--- src/rtl/led_seq_ctrl.sv ---
// led_seq_ctrl: timed pattern engine for the LED bank.
// A configuration arrives over a valid/ready handshake; the block then steps
// the LED register every `per` clocks in SOLID, BLINK, ROTL or ROTR mode,
// either for cfg_count steps (then a one-cycle done pulse) or forever.
// Optional feature macro: LED_SEQ_PAUSE_EN adds a `pause` input that freezes
// a run in place (counter, remaining steps and LEDs) while it is high.
module led_seq_ctrl #(
  parameter int unsigned CLK_DIV = 150000000,
  parameter int unsigned LED_W   = 16,
  parameter int unsigned CNT_W   = 28
) (
  input  logic             clk,
  input  logic             rst,
  input  logic             cfg_valid,
  output logic             cfg_ready,
  input  logic [1:0]       cfg_mode,
  input  logic [LED_W-1:0] cfg_pattern,
  input  logic [CNT_W-1:0] cfg_period,
  input  logic [7:0]       cfg_count,
`ifdef LED_SEQ_PAUSE_EN
  input  logic             pause,
`endif
  output logic [LED_W-1:0] led,
  output logic             busy,
  output logic             step_tick,
  output logic             done
);

  typedef enum logic [1:0] {
    IDLE = 2'd0,
    RUN  = 2'd1,
    DONE = 2'd2
  } state_t;

  typedef enum logic [1:0] {
    SOLID = 2'd0,
    BLINK = 2'd1,
    ROTL  = 2'd2,
    ROTR  = 2'd3
  } mode_t;

  localparam logic [CNT_W-1:0] DEF_PER = CNT_W'(CLK_DIV);
  localparam logic [CNT_W-1:0] ONE_CNT = CNT_W'(1);

  state_t           state;
  mode_t            mode;
  logic [LED_W-1:0] pattern;
  logic [CNT_W-1:0] per;
  logic [CNT_W-1:0] cnt;
  logic [7:0]       steps_left;
  logic             finite;

  logic             accept;
  logic             hold;
  logic [CNT_W-1:0] cfg_per;
  logic [LED_W-1:0] led_next;

  // Pause source: the optional input, or permanently released.
`ifdef LED_SEQ_PAUSE_EN
  assign hold = pause;
`else
  assign hold = 1'b0;
`endif

  // Handshake: accept anywhere except the single DONE cycle.
  always_comb begin
    cfg_ready = (state != DONE);
    accept    = cfg_valid & cfg_ready;
    cfg_per   = (cfg_period == '0) ? DEF_PER : cfg_period;
  end

  // LED value produced by a step edge in the latched mode.
  always_comb begin
    led_next = led;
    unique case (mode)
      SOLID: led_next = led;
      BLINK: led_next = (led == '0) ? pattern : '0;
      ROTL:  led_next = {led[LED_W-2:0], led[LED_W-1]};
      ROTR:  led_next = {led[0], led[LED_W-1:1]};
      default: led_next = led;
    endcase
  end

  // Sequencer FSM with registered outputs; an accept overrides any step edge.
  always_ff @(posedge clk) begin
    if (rst) begin
      state      <= IDLE;
      mode       <= SOLID;
      pattern    <= '0;
      per        <= '0;
      cnt        <= '0;
      steps_left <= '0;
      finite     <= 1'b0;
      led        <= '0;
      busy       <= 1'b0;
      step_tick  <= 1'b0;
      done       <= 1'b0;
    end else begin
      step_tick <= 1'b0;
      done      <= 1'b0;
      if (accept) begin
        mode       <= mode_t'(cfg_mode);
        pattern    <= cfg_pattern;
        per        <= cfg_per;
        cnt        <= cfg_per - ONE_CNT;
        steps_left <= cfg_count;
        finite     <= (cfg_count != 8'd0);
        led        <= cfg_pattern;
        busy       <= 1'b1;
        state      <= RUN;
      end else begin
        unique case (state)
          IDLE: begin
            busy <= 1'b0;
          end
          RUN: begin
            if (!hold) begin
              if (cnt != '0) begin
                cnt <= cnt - ONE_CNT;
              end else begin
                cnt       <= per - ONE_CNT;
                step_tick <= 1'b1;
                led       <= led_next;
                if (finite) begin
                  steps_left <= steps_left - 8'd1;
                  if (steps_left == 8'd1) begin
                    state <= DONE;
                    busy  <= 1'b0;
                    done  <= 1'b1;
                  end
                end
              end
            end
          end
          DONE: begin
            state <= IDLE;
          end
          default: begin
            state <= IDLE;
            busy  <= 1'b0;
          end
        endcase
      end
    end
  end

endmodule

--- config.mk ---
export PLATFORM = ihp-sg13g2
export DESIGN_NAME = led_seq_ctrl
export DESIGN_NICKNAME = d
export VERILOG_FILES = /design/src/rtl/led_seq_ctrl.sv
export SDC_FILE = /design/constraint.sdc
export NUM_CORES = 1
export LEC_CHECK = 0
export BUFFER_PORTS_ARGS = -buffer_cell sg13g2_buf_4
export CAP_MARGIN = 10
export CORE_MARGIN = 30
export CORE_UTILIZATION = 49
export CTS_CLUSTER_DIAMETER = 100
export CTS_CLUSTER_SIZE = 5
export DETAILED_ROUTE_END_ITERATION = 8
export GPL_TIMING_DRIVEN = 0
export PLACE_DENSITY = 0.67
export SETUP_SLACK_MARGIN = 0.2
export SKIP_LAST_GASP = 1
export SLEW_MARGIN = 10
export SYNTH_ARGS = -nofsm -noshare
export SYNTH_HDL_FRONTEND = slang
export SYNTH_SLANG_ARGS = --single-unit
--- constraint.sdc ---
create_clock -name clk -period 5.45 [get_ports clk]
set_clock_uncertainty 0.1 [all_clocks]
set_input_delay 0.545 -clock clk [delete_from_list [all_inputs] [get_ports clk]]
set_output_delay 0.545 -clock clk [all_outputs]
set_load 0.01 [all_outputs]
==> key figures <==
Pwr
  – Power per Cell Area: 141 nW/um2
  – Worst vdd ir: 2300 uV
  – Leak pwr: 0.612 uW

GRT
  – Initial antenna violation count: 0
  – Largest net degree at the start of global routing: 17
  – GRT Util Overall: 8.94%
  – First-pass GRT wire length: 44900 um
  – GRT overflow: 0
  – Vias in the first global route: 6255

Setup path
  – Critical path startpoint category: input port
  – CP arrival: 3.07 ns
  – R2R Setup Slk: 2.49 ns
  – Worst r2r src: state[1]$_SDFFE_PP0P_
  – R2R cell count: 15
  – Crit path required time: 5.52 ns
  – CP Launch Point: cfg_valid
  – Crit Path Max Fanout: 8
  – Crit path kind: input port to register
  – Setup crit end kind: register
  – Worst R2R End: mode[0]$_SDFFE_PP0P_

Timing
  – Tmin final: 3.00 ns
  – Setup-failing EPs final: 0
  – RSZ-0062 raised after global routing: no
  – Setup tns final: 0 ns
  – Slew @ Worst Pin: 0.450 ns
  – Worst slew margin: 82.0%
  – Final slew viol count: 0
  – Fin. Hold Viols: 0
  – Max-fanout violation count: 1
  – Max Freq: 333 MHz
  – Period utilisation layout: 55.1%

Cells and area
  – Commonest non-fill, non-tap cell in the layout: a21oi_1
  – Final Non-Filler Cells: 1018
  – Filler cells: 1243
  – Area growth, synth to finish: 26.4%
  – Area of the multi-input gates: 5570 um2
  – Most frequent cells in the layout: a21oi_1 (117), dfrbpq_1 (104), tiehi (104)
  – Fraction of final layout cells with drive strength greater than 1: 10.7%
  – Area occupied by registers: 5090 um2
  – Antenna Cells: 0
  – Nets: 1069

Floorplan
  – Top-level port count: 77
  – Tap cell count: 0
  – Die ar.: 44800 um2
  – Floorplan core area: 22900 um2
  – Rows: 40
  – Initial Util: 49.3%
  – Die Span Y: 212 um
  – Die X: 212 um

Clocking
  – Clock sink count: 104
  – Worst-path clk slew: 0.03 ns
  – CTS tree: built
  – Clock latency on the worst-skew pair: 0.30 ns
  – Resized Gates After CTS: 0
  – CTS buffer count: 17
  – CTS Buffer Depth: 2
  – CTS root buf: buf_8
  – Post-CTS Setup Bufs: 0
  – Hold_buf cts: 0
  – Depth of the CTS H-tree: 4

Route
  – Vias/cell: 6.37
  – Via Count: 6489
  – Drt total wl: 30300 um
  – # DRC: 0
  – ANT nets after route: 0
  – Routed len/inst: 29.7 um
  – 1st-pass router iterations: 5
  – 1st-iter DRT viols: 506

Run status
  – Failing checks: fanout limit
  – Outcome: finished, violations left

Synthesis
  – Syn Inst Count: 767
  – Syn avg cell area: 14.7 um2
  – Sequential share of the synthesized area: 45.2%
  – Yosys warnings: 1
  – Seq cells post-synth: 104
  – Post-Syn Area: 11300 um2
  – Netlist cell types: 37

Hold path
  – Hold Crit Endpoint: pattern[7]$_SDFFE_PP0P_
  – Hold/Removal Path Class: register to register
  – Hold Path Cell Cnt: 2
  – Hold path start: pattern[7]$_SDFFE_PP0P_

Placed design
  – Hpwl dp: 24500 um
  – GPL Wtd Cong: 0.532
  – Placed cells: 993
  – Buffers on Ports: 74

Flow run
  – Max-Cap Viols: 0
[worst max path at each step]
stage,slack (ns),depth (start not counted),endpoint
finish,2.45,15,mode[0]$_SDFFE_PP0P_
global route,2.28,15,mode[0]$_SDFFE_PP0P_
CTS,2.48,15,per[21]$_SDFFE_PP0P_
detailed placement,2.15,15,mode[0]$_SDFFE_PP0P_
global placement,2.63,11,cnt[27]$_SDFFE_PP0P_
floorplan,3.15,11,cnt[22]$_SDFFE_PP0P_
[per-layer routing]
| layer | GRT usage, % | up-vias | wire length, um |
|---|---|---|---|
| Metal1 | - | 3180 | - |
| Metal3 | 14.2 | 298 | 13500 |
| Metal5 | 0 | - | 47 |
| Metal2 | 21.9 | 3006 | 14800 |
| Metal4 | 0.528 | 5 | 1950 |
[power breakdown]
group          switching [uW]  internal (uW)
combinational             128           89.0
sequential               26.0           1090
clock                     233            444
total                     387           1620
[flip-flops by register name (all words and copies together), names as in the netlist]
| signal | flops |
|---|---|
| cnt | 28 |
| per | 28 |
| led | 16 |
| pattern | 16 |
| steps_left | 8 |
| mode | 2 |
| state | 2 |
| busy | 1 |
| done | 1 |
| finite | 1 |
| step_tick | 1 |
[critical path, stage by stage]
cell	delay [ns]
buf_2	0.09
inv_2	0.09
nor2_2	0.15
buf_4	0.14
buf_1	0.23
buf_1	0.18
buf_1	0.22
buf_1	0.15
buf_1	0.21
buf_1	0.17
buf_1	0.23
buf_1	0.19
buf_1	0.26
nand2_1	0.12
a21oi_1	0.09
[cell type report]
class,count,share of cell area [%]
tie,104,5.30
timing repair buffer,123,10.0
multi-input combinational,587,39.1
sequential,104,35.8
inverter,17,0.752
buffer,58,3.44
clock inverter,8,0.306
clock buffer,17,5.26
[kinds of logic after synthesis]
family | synth area share [%]
compound gates | 20.8
xor+xnor | 2.32
buf+inv | 5.30
flops | 45.2
mux | 1.29
other cells | 0.0644
simple gates | 25.0
[Yosys cell counts (all sizes together)]
master / number / area share, %
nor2b: 17 / 1.4
a21oi: 117 / 9.4
and3: 10 / 1.1
nor4: 24 / 2.4
a21o: 23 / 2.6
tiehi: 1 / 0.064
nor3: 21 / 1.8
nand4: 14 / 1.4
o21ai: 65 / 5.2
buf: 58 / 4.3
nand3: 15 / 1.2
or2: 5 / 0.40
or3: 3 / 0.34
and4: 5 / 0.64
a221oi: 15 / 1.9
nand3b: 6 / 0.68
nor2: 76 / 4.9
or4: 1 / 0.13
nand2: 104 / 6.7
dfrbpq: 104 / 45
a22oi: 17 / 1.6
and2: 11 / 0.89
nand2b: 12 / 0.97
xnor2: 4 / 0.52
xor2: 14 / 1.8
mux2: 8 / 1.3
inv: 17 / 0.95
[metrics by stage]
step	hold slack, ns	util, %	setup slack [ns]	power, uW	instance area (um2)
after floorplan	0.178	-	3.15	1240	12000
after global placement	0.186	57.3	2.63	1320	13100
after detailed placement	0.192	58.8	2.15	1330	13400
after CTS	0.200	62.3	2.48	2020	14200
after global routing	0.209	62.3	2.28	2070	14200
final	0.200	62.3	2.45	2010	14200
Power figures use the tool's default switching activity.
